`src/rtl/abcd_sweep_driver.sv`:
```
// abcd_sweep_driver: drives all 16 A..D vectors into the F/G evaluator,
// holds each for SETTLE cycles, samples F/G and checks them against a
// golden model (F = A&B&(C|D), G = (A|B)&C&D). SETTLE legal range 1..15.
module abcd_sweep_driver #(
   parameter int unsigned SETTLE = 2
) (
   input  logic       clk,
   input  logic       rst_n,
   input  logic       start,
   output logic       A,
   output logic       B,
   output logic       C,
   output logic       D,
   input  logic       F,
   input  logic       G,
   output logic       busy,
   output logic       done,
   output logic [4:0] f_count,
   output logic [4:0] g_count,
   output logic       err,
   output logic [3:0] err_vec,
   output logic [4:0] err_count
);

   typedef enum logic [1:0] {
      S_IDLE,
      S_WAIT,
      S_SAMPLE,
      S_DONE
   } state_t;

   localparam logic [3:0] WCNT_LAST = 4'(SETTLE - 1);

   state_t     state;
   state_t     state_nxt;
   logic [3:0] v;
   logic [3:0] wcnt;
   logic       accept;
   logic       sample;
   logic       exp_f;
   logic       exp_g;
   logic       mismatch;

   // The driven vector is a register, so A..D come straight from flops.
   assign A = v[3];
   assign B = v[2];
   assign C = v[1];
   assign D = v[0];

   // Golden model evaluated on the vector currently driven.
   assign exp_f    = v[3] & v[2] & (v[1] | v[0]);
   assign exp_g    = (v[3] | v[2]) & v[1] & v[0];
   assign mismatch = (F != exp_f) || (G != exp_g);

   // State register.
   always_ff @(posedge clk or negedge rst_n) begin
      if (!rst_n) begin
         state <= S_IDLE;
      end else begin
         state <= state_nxt;
      end
   end

   // Next-state logic and state-decoded status outputs.
   always_comb begin
      state_nxt = state;
      busy      = 1'b0;
      done      = 1'b0;
      accept    = 1'b0;
      sample    = 1'b0;
      case (state)
         S_IDLE: begin
            if (start) begin
               accept    = 1'b1;
               state_nxt = S_WAIT;
            end
         end
         S_WAIT: begin
            busy = 1'b1;
            if (wcnt == WCNT_LAST) begin
               state_nxt = S_SAMPLE;
            end
         end
         S_SAMPLE: begin
            busy   = 1'b1;
            sample = 1'b1;
            if (v == 4'hF) begin
               state_nxt = S_DONE;
            end else begin
               state_nxt = S_WAIT;
            end
         end
         S_DONE: begin
            done      = 1'b1;
            state_nxt = S_IDLE;
         end
         default: begin
            state_nxt = S_IDLE;
         end
      endcase
   end

   // Vector/settle counters and result accumulation.
   always_ff @(posedge clk or negedge rst_n) begin
      if (!rst_n) begin
         v         <= '0;
         wcnt      <= '0;
         f_count   <= '0;
         g_count   <= '0;
         err       <= 1'b0;
         err_vec   <= '0;
         err_count <= '0;
      end else if (accept) begin
         v         <= '0;
         wcnt      <= '0;
         f_count   <= '0;
         g_count   <= '0;
         err       <= 1'b0;
         err_vec   <= '0;
         err_count <= '0;
      end else if (state == S_WAIT) begin
         wcnt <= wcnt + 4'd1;
      end else if (sample) begin
         f_count <= f_count + 5'(F);
         g_count <= g_count + 5'(G);
         if (mismatch) begin
            err_count <= err_count + 5'd1;
            if (!err) begin
               err     <= 1'b1;
               err_vec <= v;
            end
         end
         // The last vector stays driven (1111) once the sweep ends.
         if (v != 4'hF) begin
            v    <= v + 4'd1;
            wcnt <= '0;
         end
      end
   end

endmodule

```
`config.mk`:
```
export PLATFORM = ihp-sg13g2
export DESIGN_NAME = abcd_sweep_driver
export DESIGN_NICKNAME = d
export VERILOG_FILES = /design/src/rtl/abcd_sweep_driver.sv
export SDC_FILE = /design/constraint.sdc
export NUM_CORES = 1
export LEC_CHECK = 0
export ABC_CLOCK_PERIOD_IN_PS = 1500
export BUFFER_PORTS_ARGS = -buffer_cell sg13g2_buf_2
export CORE_UTILIZATION = 30
export CTS_BUF_LIST = sg13g2_buf_8
export DETAILED_ROUTE_END_ITERATION = 12
export PLACE_DENSITY = 0.58
export REMOVE_ABC_BUFFERS = 1
export SYNTH_ARGS = -nofsm -noshare
export SYNTH_HDL_FRONTEND = slang
export SYNTH_SLANG_ARGS = --single-unit
```
`constraint.sdc`:
```
create_clock -name clk -period 1.5 [get_ports clk]
set_clock_uncertainty 0.15 [all_clocks]
set_input_delay 0.075 -clock clk [delete_from_list [all_inputs] [get_ports clk]]
set_output_delay 0.075 -clock clk [all_outputs]
set_load 0.05 [all_outputs]
```
After elaboration in Yosys (flattened, before gate mapping) --
Index checks and enable logic that the tools add are counted.
Storage, ports and cells: input bits 5, register bits after elaboration 30, word-level logic and storage cells 81, output and inout bits 26
Cells by class: muxes and demuxes 36, reductions and logical operators 14, bitwise gates (word level) 6, equal/unequal tests 12, add/subtract/negate cells 5
Operators with widths (count):
- 2-to-1 mux 4 bit | 13
- 2-to-1 mux 5 bit | 10
- adder 5 x 1 -> 5 bit | 2
- 2-to-1 mux 1 bit | 9
- adder 4 x 1 -> 4 bit (second input constant) | 2
- case mux 2 bit (4 select lines) | 1
- 2-to-1 mux 2 bit | 3
- inequality test 2 bit (second input constant) | 3
- AND reduction 2 bit | 3
- AND reduction 3 bit | 2
- nonzero test 2 bit | 3
- nonzero test 3 bit | 2
- adder 5 x 1 -> 5 bit (second input constant) | 1
- bitwise AND 1 bit | 4
- == test 2 bit (second input constant) | 2
- == test 4 x 1 -> 1 bit (second input constant) | 1
- == test 4 bit (second input constant) | 1
- inequality test 4 bit (second input constant) | 1
- AND reduction 4 bit | 1
- == test 2 x 1 -> 1 bit (second input constant) | 1
- logical NOT 2 bit | 1
- inequality test 1 bit | 2
- inequality test 2 x 1 -> 1 bit (second input constant) | 1
- OR 1 bit | 2
- 2 further kinds | 2

Longest topological paths before layout --
Gate-level depths: netlist of run 1.
depth in word-level cells 9, gate-level depth with buffers 7

Worst setup path before layout of run 1 --
Ideal clock, no wire load.
path type reg-to-reg, from register v[0], to register err_vec[0], stages on the path, launching flop included 8, library setup time 0.119 ns, path buffers 1, arrival 1.235 ns, clock period less this slack 1.505 ns, slack -0.005 ns, required time 1.231 ns, cell sequence dfrbpq_1 > nand2b_1 > o21ai_1 > and2_1 > or2_1 > buf_8 > nand3b_1 > mux2_1
Between the ends: cells in the longest elaborated chain, start to end 6
RTL lines:
- start, declared | line 36 | logic [3:0] v;
- start signal, assigned | line 135 | v <= v + 4'd1;
- OR 1 bit | line 51 | assign exp_f = v[3] & v[2] & (v[1] | v[0]);
- bitwise AND 1 bit | line 51
- inequality test 1 bit | line 53 | assign mismatch = (F != exp_f) || (G != exp_g);
- logical OR 1 bit | line 53
- nonzero test 2 bit (no line)
- AND reduction 4 bit (no line)
- end signal, assigned | line 130 | err_vec <= v;
- end, declared | line 21 | output logic [3:0] err_vec,
Parallel ways exist; a longest one is shown, timed or not. The select of a mux whose other input is x is not followed. A chain may end at the register's enable or synchronous reset.

Worst setup path in the final report of run 1 --
from register v[3], to register err_vec[0]
Between the ends: cells in the longest elaborated chain, start to end 7
RTL lines:
- OR 1 bit | line 52 | assign exp_g = (v[3] | v[2]) & v[1] & v[0];
- bitwise AND 1 bit (2 in series) | line 52
- inequality test 1 bit | line 53
- logical OR 1 bit * | line 53
- nonzero test 2 bit (no line) *
- AND reduction 4 bit (no line) *
Mark *: on every way between the ends. The rest lies on a longest branch, timed or not.

==> flow_summary.ini, run 1 <==
[placed_design]
place_congestion = 0.480
dp.cells = 214
pre_cts_slack_ns = 0.0506
numPortBuffers = 30
hpwlAfterDp_um = 4230
place_area_mm2 = 0.00317

[critical_path]
arrival_ns = 1.29
r2r_end = err_vec[0]
r2r-start = v[3]
startpoint_type = flip-flop
reg2regPathDepth = 7
ff2ff_setup_slack_ns = 0.11
critPathKind = reg -> reg
cp_max_fo = 8
endpoint_kind = flip-flop
crit_required_ns = 1.40

[floorplanning]
core_area_mm2 = 0.00916
row_count = 25
initial_core_util_pct = 31.1
pin_count = 31
die_h_um = 132
tap_cells = 0
die_x_um = 132
die_area_mm2 = 0.0175

[worst_hold_path]
hp-class = in -> reg
hold_path_end = err
holdPathStages = 4
hp-start = start

[cells_and_area]
postLayoutCellArea_mm2 = 0.00341
synthToLayoutAreaGrowth_pct = 19.9
ff_latch_area_mm2 = 0.00147
final_cells = 226
layout-drive-gt1-share_pct = 18.6
n_antenna_cell = 0
finalCoreUtilization_pct = 37.3
nFillCells = 607
finalNetCount = 231
multi_input_comb_area_mm2 = 0.00126

[routing]
wl_per_cell_um = 24.2
drt_first_pass_iters = 4
via_per_inst = 6.01
vias = 1359
wirelength_um = 5480
ant_nets = 0
drtIter0Drc = 87
drc = 0

[pwr]
ir_drop_v = 0.00439
power_density_mw_per_mm2 = 847
total_power_mw = 2.89
leakagePower_nw = 372

[synth]
syn_area_mm2 = 0.00285
ys_types = 26
synthFlopType = dfrbpq_1
avgSynthCellArea_um2 = 16.3
synth_cells = 175
ys_seq_elements = 30
seq_area_frac_synth_pct = 51.6
yosys_warnings = 1

[timing]
drv_fanout = 0
fmax_ghz = 0.718
setup-violations-final = 0
finalWorstPathRequiredPeriod_ns = 1.39
rsz0062_at_grt = no
fin_crit_sh_pct = 92.8
finalWorstSetupSlack_ns = 0.108
slew_viol_final = 0
fin_tns_setup_ns = 0
holdWs_ns = 0.0595
tightest_slew_ns = 0.344
hold_viol = 0
slew-limit-headroom_pct = 86.3

[clocking]
ctsHtreeMaxLevel = 3
clk_latency_ns = 0.17
cts_hold_buf = 0
cts_tree = done
cts_sinks = 30
cts_made_buffers = 9
clkTransAtPathRegs_ns = 0.02
cts_buffer_depth = 2
cts_root_buf = buf_8

[status]
run_status = finished, final reports clean

[global_route]
first_global_vias = 1374
grt_use_total_pct = 4.53
antenna_found_initial = 0
grt_overflow = 0
grt_start_max_net_pins = 9
grt_pass1_wl_um = 8600

[flow_run]
cap_violations = 0
==> registers in the layout, summed over array words and instances, names as in the netlist <==
name	cells
err_vec	4
err	1
state	2
g_count	5
wcnt	4
f_count	5
v	4
err_count	5
==> repair_timing <==
item                                    in CTS  in global routing
setup buffers                                0                  1
endpoints found under the setup margin       0                  5
gates resized for setup                      0                  1
hold endpoints to repair                     0                  0
==> layout by cell type (no fill, tap or decap), types with 2 or more instances in the layout <==
cell / netlist / final
a22oi_1: 7 / 7
mux2_1: 6 / 6
o21ai_1: 22 / 22
buf_8: 1 / 9
nand3_1: 6 / 6
buf_1: 3 / 13
a21o_1: 8 / 8
nand3b_1: 4 / 4
a21oi_1: 5 / 5
xor2_1: 4 / 4
and2_1: 6 / 6
or2_1: 2 / 2
dfrbpq_1: 30 / 30
buf_2: 0 / 30
nor2b_1: 5 / 5
nor3_1: 7 / 6
nand2b_1: 2 / 2
nand2_1: 15 / 15
nor2_1: 17 / 17
nand4_1: 3 / 3
xnor2_1: 2 / 2
inv_1: 15 / 17
==> Yosys cell counts (5+ instances only) <==
library cell	count	area, µm²
dfrbpq_1	30	1470
inv_1	15	81.6
nand3_1	6	54.4
nor2b_1	5	45.4
a21o_1	8	102
a22oi_1	7	75.9
nand2_1	15	109
a21oi_1	5	45.4
nor3_1	7	63.5
and2_1	6	54.4
nor2_1	17	123
o21ai_1	22	200
mux2_1	6	109
==> power by group <==
part	switching, mW	internal, mW
combinational	0.542	0.254
sequential	0.109	1.31
clock	0.230	0.443
==> final cells by class <==
type | count | share of cell area, %
flip-flops and latches | 30 | 43.0
multi-input cells | 126 | 36.9
repair buffers | 44 | 11.2
clock buffers | 9 | 6.22
inverters | 15 | 2.39
clock inverters | 2 | 0.319
==> worst max-delay path, cell delays in order (launching register included) <==
cell      delay [ns]
dfrbpq_1        0.25
and2_1          0.16
a22oi_1         0.09
o21ai_1         0.09
or2_1           0.18
nand3b_1        0.11
buf_4           0.11
mux2_1          0.13
==> worst max path at each step <==
stage / startpoint / endpoint / slack (ns) / cells after the start
after floorplan: v[0] / err_vec[0] / 0.02 / 6
after global placement: v[3] / err_vec[2] / 0.08 / 6
after detailed placement: v[3] / err_vec[2] / 0.05 / 6
after CTS: v[3] / err_vec[0] / 0.04 / 6
after global routing: v[3] / err_vec[2] / 0.05 / 7
final: v[3] / err_vec[0] / 0.11 / 7
==> routing by layer <==
layer | up-vias | wire (µm) | share of wire [%] | track usage (%)
Metal3 | 15 | 2640 | 48 | 7.93
Metal1 | 730 | - | - | -
Metal2 | 614 | 2800 | 51 | 10.4
Metal4 | 0 | 36 | 0.66 | 0.0269
Metal5 | - | 0 | 0 | 0
==> kinds of logic (layout without fill, tap and decap cells) <==
family | count (synthesis) | in the layout | synth area share [%]
xor gates and xnor gates | 6 | 6 | 3.06
and+or+nand+nor | 72 | 72 | 22.2
DFF | 30 | 30 | 51.6
muxes | 6 | 6 | 3.82
AOI/OAI and AO/OA | 42 | 42 | 14.8
buffers and inverters | 19 | 70 | 4.46
Note: power is estimated with default switching activity, not from simulation.
==> inputs of run 2 (changes only) <==
==> constraint.sdc (replaced) <==
create_clock -name clk -period 1.5 [get_ports clk]
set_clock_uncertainty 0.15 [all_clocks]
set_input_delay 0.45 -clock clk [delete_from_list [all_inputs] [get_ports clk]]
set_output_delay 0.45 -clock clk [all_outputs]
set_load 0.05 [all_outputs]
==> run 2 against run 1 <==
  * Worst hold slack improved by 0.078 ns
  * Cell count rose by 5.3%
  * Non-clock buffer count rose by 12
  * Critical endpoint is now busy
  * Register-to-register slack improved by 0.08 ns
  * Core utilization rose by 0.97 points
  * Global-route usage rose by 0.075 points
  * Power rose by 0.29%
  * Final area rose by 2.6%
  * Sequential power barely moved
  * Setup slack got worse by 0.0097 ns
==> flow_summary.ini, run 2 (synthesized netlist as in run 1, its figures left out) <==
[status]
run_status = finished, final reports clean

[clocking]
post_cts_resized = 0
clkTransAtPathRegs_ns = 0.03
cts_root_buf = buf_8
ctsHtreeMaxLevel = 3
post-cts-setup-buffers = 0
cts_tree = done
cts_sinks = 30
cts_hold_buf = 0
cts_made_buffers = 9
cts_buffer_depth = 2
clk_latency_ns = 0.17

[critical_path]
worst_path_most_repeated_cell = nand2_1
critPathBufInv = 2
endpoint_kind = output pin
arrival_ns = 0.80
cp_cell_sequence = inv_1, nand2_1, nand2_1, buf_2
r2r-start = v[0]
worst_path_max_delay_cell = dfrbpq_1
startpoint_type = flip-flop
startpoint = state[0]
max_stage_delay_ns = 0.22
cp_max_fo = 6
crit_required_ns = 0.90
critPathKind = reg -> out
cp_top_family = buffers and inverters

[routing]
drt_first_pass_iters = 4
drc = 0
wl_per_cell_um = 23.2
wirelength_um = 5530
drtIter0Drc = 54
ant_nets = 0
vias = 1351
via_per_inst = 5.68

[flow_run]
cap_violations = 0

[floorplanning]
die_x_um = 132
die_area_mm2 = 0.0175
core_area_mm2 = 0.00916
tap_cells = 0
die_h_um = 132
pin_count = 31
row_count = 25
initial_core_util_pct = 31.1

[cells_and_area]
top_regs = err_count (5), f_count (5), g_count (5)
synthToLayoutAreaGrowth_pct = 23.0
layout_commonest_cell = buf_2
finalCoreUtilization_pct = 38.2
ff_latch_area_mm2 = 0.00147
layout-drive-gt1-share_pct = 19.3
finalNetCount = 243
n_antenna_cell = 0
nFillCells = 601
most-common-layout-cells = 33 x buf_2, 29 x dfrbpq_1, 22 x o21ai_1, 22 x buf_1, 17 x nor2_1
multi_input_comb_area_mm2 = 0.00125

[timing]
slew_viol_final = 0
fin_crit_sh_pct = 93.4
drv_fanout = 0
fmax_ghz = 0.713
hold_viol = 0
finalWorstPathRequiredPeriod_ns = 1.40
finalWorstSetupSlack_ns = 0.0983
fin_tns_setup_ns = 0
slew-limit-headroom_pct = 88.5
rsz0062_at_grt = no
setup-violations-final = 0
tightest_slew_ns = 0.289

[global_route]
first_global_vias = 1448
grt_start_max_net_pins = 9
grt_pass1_wl_um = 8750
grt_use_total_pct = 4.60
antenna_found_initial = 0
grt_overflow = 0

[pwr]
leakagePower_nw = 368
ir_drop_v = 0.00618
total_power_mw = 2.90
power_density_mw_per_mm2 = 828

[placed_design]
numPortBuffers = 30
pre_cts_slack_ns = -0.0434
place_congestion = 0.480
hpwlAfterDp_um = 4300

[worst_hold_path]
hp-class = reg -> reg
hp-start = f_count[4]
-- run 2: cell count changes in the layout (fill, tap and decap cells not counted), sizes merged --
| cell | previous run | this run |
|---|---|---|
| buf | 53 | 65 |
-- run 2: final cells by class --
| class | instances | share of cell area (%) |
|---|---|---|
| flip-flops and latches | 30 | 42.0 |
| repair buffers | 56 | 13.5 |
| clock buffers | 9 | 6.06 |
| clock inverters | 2 | 0.311 |
| multi-input cells | 126 | 35.7 |
| inverters | 15 | 2.38 |
-- run 2: power by group --
group	switching [mW]	internal, mW	total [mW]
registers	0.115	1.32	1.43
logic	0.532	0.268	0.800
clock network	0.225	0.442	0.668
total	0.873	2.03	2.90
-- run 2: final timing paths --
kind / end / slack (ns) / cells after the start
max: busy / 0.1 / 4
min: f_count[4] / 0.14 / 1
max reg2reg: wcnt[1] / 0.19 / 6
min reg2reg: f_count[4] / 0.14 / 1
max in group asynchronous: v[2] / 0.55 / 2
min in group asynchronous: g_count[2] / 0.47 / 2
-- run 2: layer usage --
metal | GRT usage [%] | wire length, µm | vias up
Metal4 | 0.0538 | 39 | 0
Metal1 | - | - | 749
Metal3 | 8.05 | 2640 | 8
Metal2 | 10.6 | 2850 | 594
Metal5 | 0 | 0 | -
-- run 2: metrics by stage --
| stage | std cells | instance area, µm² | hold slack (ns) |
|---|---|---|---|
| floorplan | 171 | 2800 | 0.133 |
| global placement | 227 | 3280 | 0.130 |
| detailed placement | 227 | 3280 | 0.138 |
| CTS | 238 | 3500 | 0.144 |
| global route | 238 | 3500 | 0.168 |
| finish | 238 | 3500 | 0.138 |
-- run 2: worst reg2reg max path, delay by kind of cell, from the launching register on --
kind                   cells  stage delay [ns]
AOI/OAI and AO/OA          3             0.28
buffers and inverters      1             0.15
DFF                        1             0.23
and+or+nand+nor            2             0.39
==> inputs of run 3 (changes only) <==
Settings changed: CORE_MARGIN set to 17, TNS_END_PERCENT set to 30.
==> run 3 against run 2 <==
  * Routed wire length is 1.6% higher
  * Sequential share of layout area about the same
  * Combinational power grew 2%
  * Clock-buffer cell count unchanged
  * Critical path depth unchanged
  * Fmax up 1.0%
==> flow_summary.ini, run 3 (synthesized netlist as in run 1, its figures left out) <==
[critical_path]
crit_required_ns = 0.90
cp_max_fo = 7
critPathKind = reg -> out
startpoint_type = flip-flop
endpoint_kind = output pin
arrival_ns = 0.79
ff2ff_setup_slack_ns = 0.20
r2r-start = v[0]
r2r_end = wcnt[1]
reg2regPathDepth = 6

[floorplanning]
die_x_um = 131
die_area_mm2 = 0.0173
core_area_mm2 = 0.00916
initial_core_util_pct = 31.1
die_h_um = 131
pin_count = 31
tap_cells = 0
row_count = 25

[timing]
finalWorstPathRequiredPeriod_ns = 1.39
fin_tns_setup_ns = 0
hold_viol = 0
tightest_slew_ns = 0.281
drv_fanout = 0
slew-limit-headroom_pct = 88.8
setup-violations-final = 0
fin_crit_sh_pct = 92.5
fmax_ghz = 0.721
slew_viol_final = 0
rsz0062_at_grt = no
finalWorstSetupSlack_ns = 0.113
holdWs_ns = 0.143

[pwr]
power_density_mw_per_mm2 = 830
leakagePower_nw = 366
ir_drop_v = 0.00717
total_power_mw = 2.91

[global_route]
grt_use_total_pct = 4.76
grt_overflow = 0
first_global_vias = 1457
antenna_found_initial = 0
grt_pass1_wl_um = 8890
grt_start_max_net_pins = 9

[worst_hold_path]
hp-class = reg -> reg
hp-start = f_count[4]
hold_path_end = f_count[4]
holdPathStages = 1

[clocking]
post-cts-setup-buffers = 0
clk_latency_ns = 0.17
clkTransAtPathRegs_ns = 0.02
cts_made_buffers = 9
cts_root_buf = buf_8
cts_sinks = 30
cts_hold_buf = 0
cts_tree = done
ctsHtreeMaxLevel = 3
cts_buffer_depth = 2

[placed_design]
place_congestion = 0.483
pre_cts_slack_ns = -0.0414
numPortBuffers = 30
hpwlAfterDp_um = 4330
place_area_mm2 = 0.00327
dp.cells = 226

[routing]
wl_metal2_um = 2880
drtIter0Drc = 92
vias = 1383
drc = 0
drt_first_pass_iters = 4
wl_metal4_um = 117
wl_per_cell_um = 23.7
route.metal3.wl_um = 2610
ant_nets = 0
wirelength_um = 5620
via_per_inst = 5.84

[status]
run_status = finished, final reports clean

[cells_and_area]
top_regs = err_count (5), f_count (5), g_count (5)
nFillCells = 611
postLayoutCellArea_mm2 = 0.00350
finalCoreUtilization_pct = 38.2
final_cells = 237
layout_commonest_cell = buf_2
synthToLayoutAreaGrowth_pct = 22.8
most-common-layout-cells = 33 x buf_2, 30 x dfrbpq_1, 22 x o21ai_1, 21 x buf_1, 17 x nor2_1
finalNetCount = 242
n_antenna_cell = 0
layout-drive-gt1-share_pct = 19.4

[flow_run]
cap_violations = 0
run 3: changes by cell type in the layout (fill, tap and decap cells not counted), sizes merged:
cell / delta
buf: -1
run 3: worst max path at each step:
stage	slack (ns)	to	from	cells after the start
after floorplan	-0.03	err_vec[0]	G	6
after detailed placement	-0.04	err_count[3]	G	7
after global routing	0.005	wcnt[1]	v[0]	6
after global placement	-0.01	err_count[3]	G	7
final	0.11	busy	state[0]	4
after CTS	0.02	busy	state[0]	4
run 3: report_power, final:
part | switching [mW] | total, mW | internal, mW
registers | 0.107 | 1.42 | 1.31
clock network | 0.225 | 0.668 | 0.442
logic | 0.546 | 0.817 | 0.270
total | 0.878 | 2.91 | 2.03
run 3: timing repair:
item                       4_1_cts  5_1_grt
hold endpoints to repair         0        0
resized for setup                1        1
setup endpoints to repair        1        1
pin swaps                        0        0
run 3: critical path, cell delays in order, from the launching register on:
cell and delay (ns):
dfrbpq_1 0.23, inv_2 0.09, nand2_2 0.07, nand2_1 0.08, buf_2 0.15
run 3: final cells by class:
cell class	count	area [µm²]	area share, %
sequential	30	1470	42.0
multi-input combinational	126	1260	35.9
timing repair buffer	55	466	13.3
clock buffer	9	212	6.07
inverter	15	83.5	2.39
clock inverter	2	10.9	0.311
run 3: metal layers:
metal | up-vias | share of wire (%) | track usage (%)
Metal1 | 755 | - | -
Metal5 | - | 0 | 0
Metal2 | 611 | 51 | 11.1
Metal3 | 17 | 47 | 8.18
Metal4 | 0 | 2.1 | 0.136
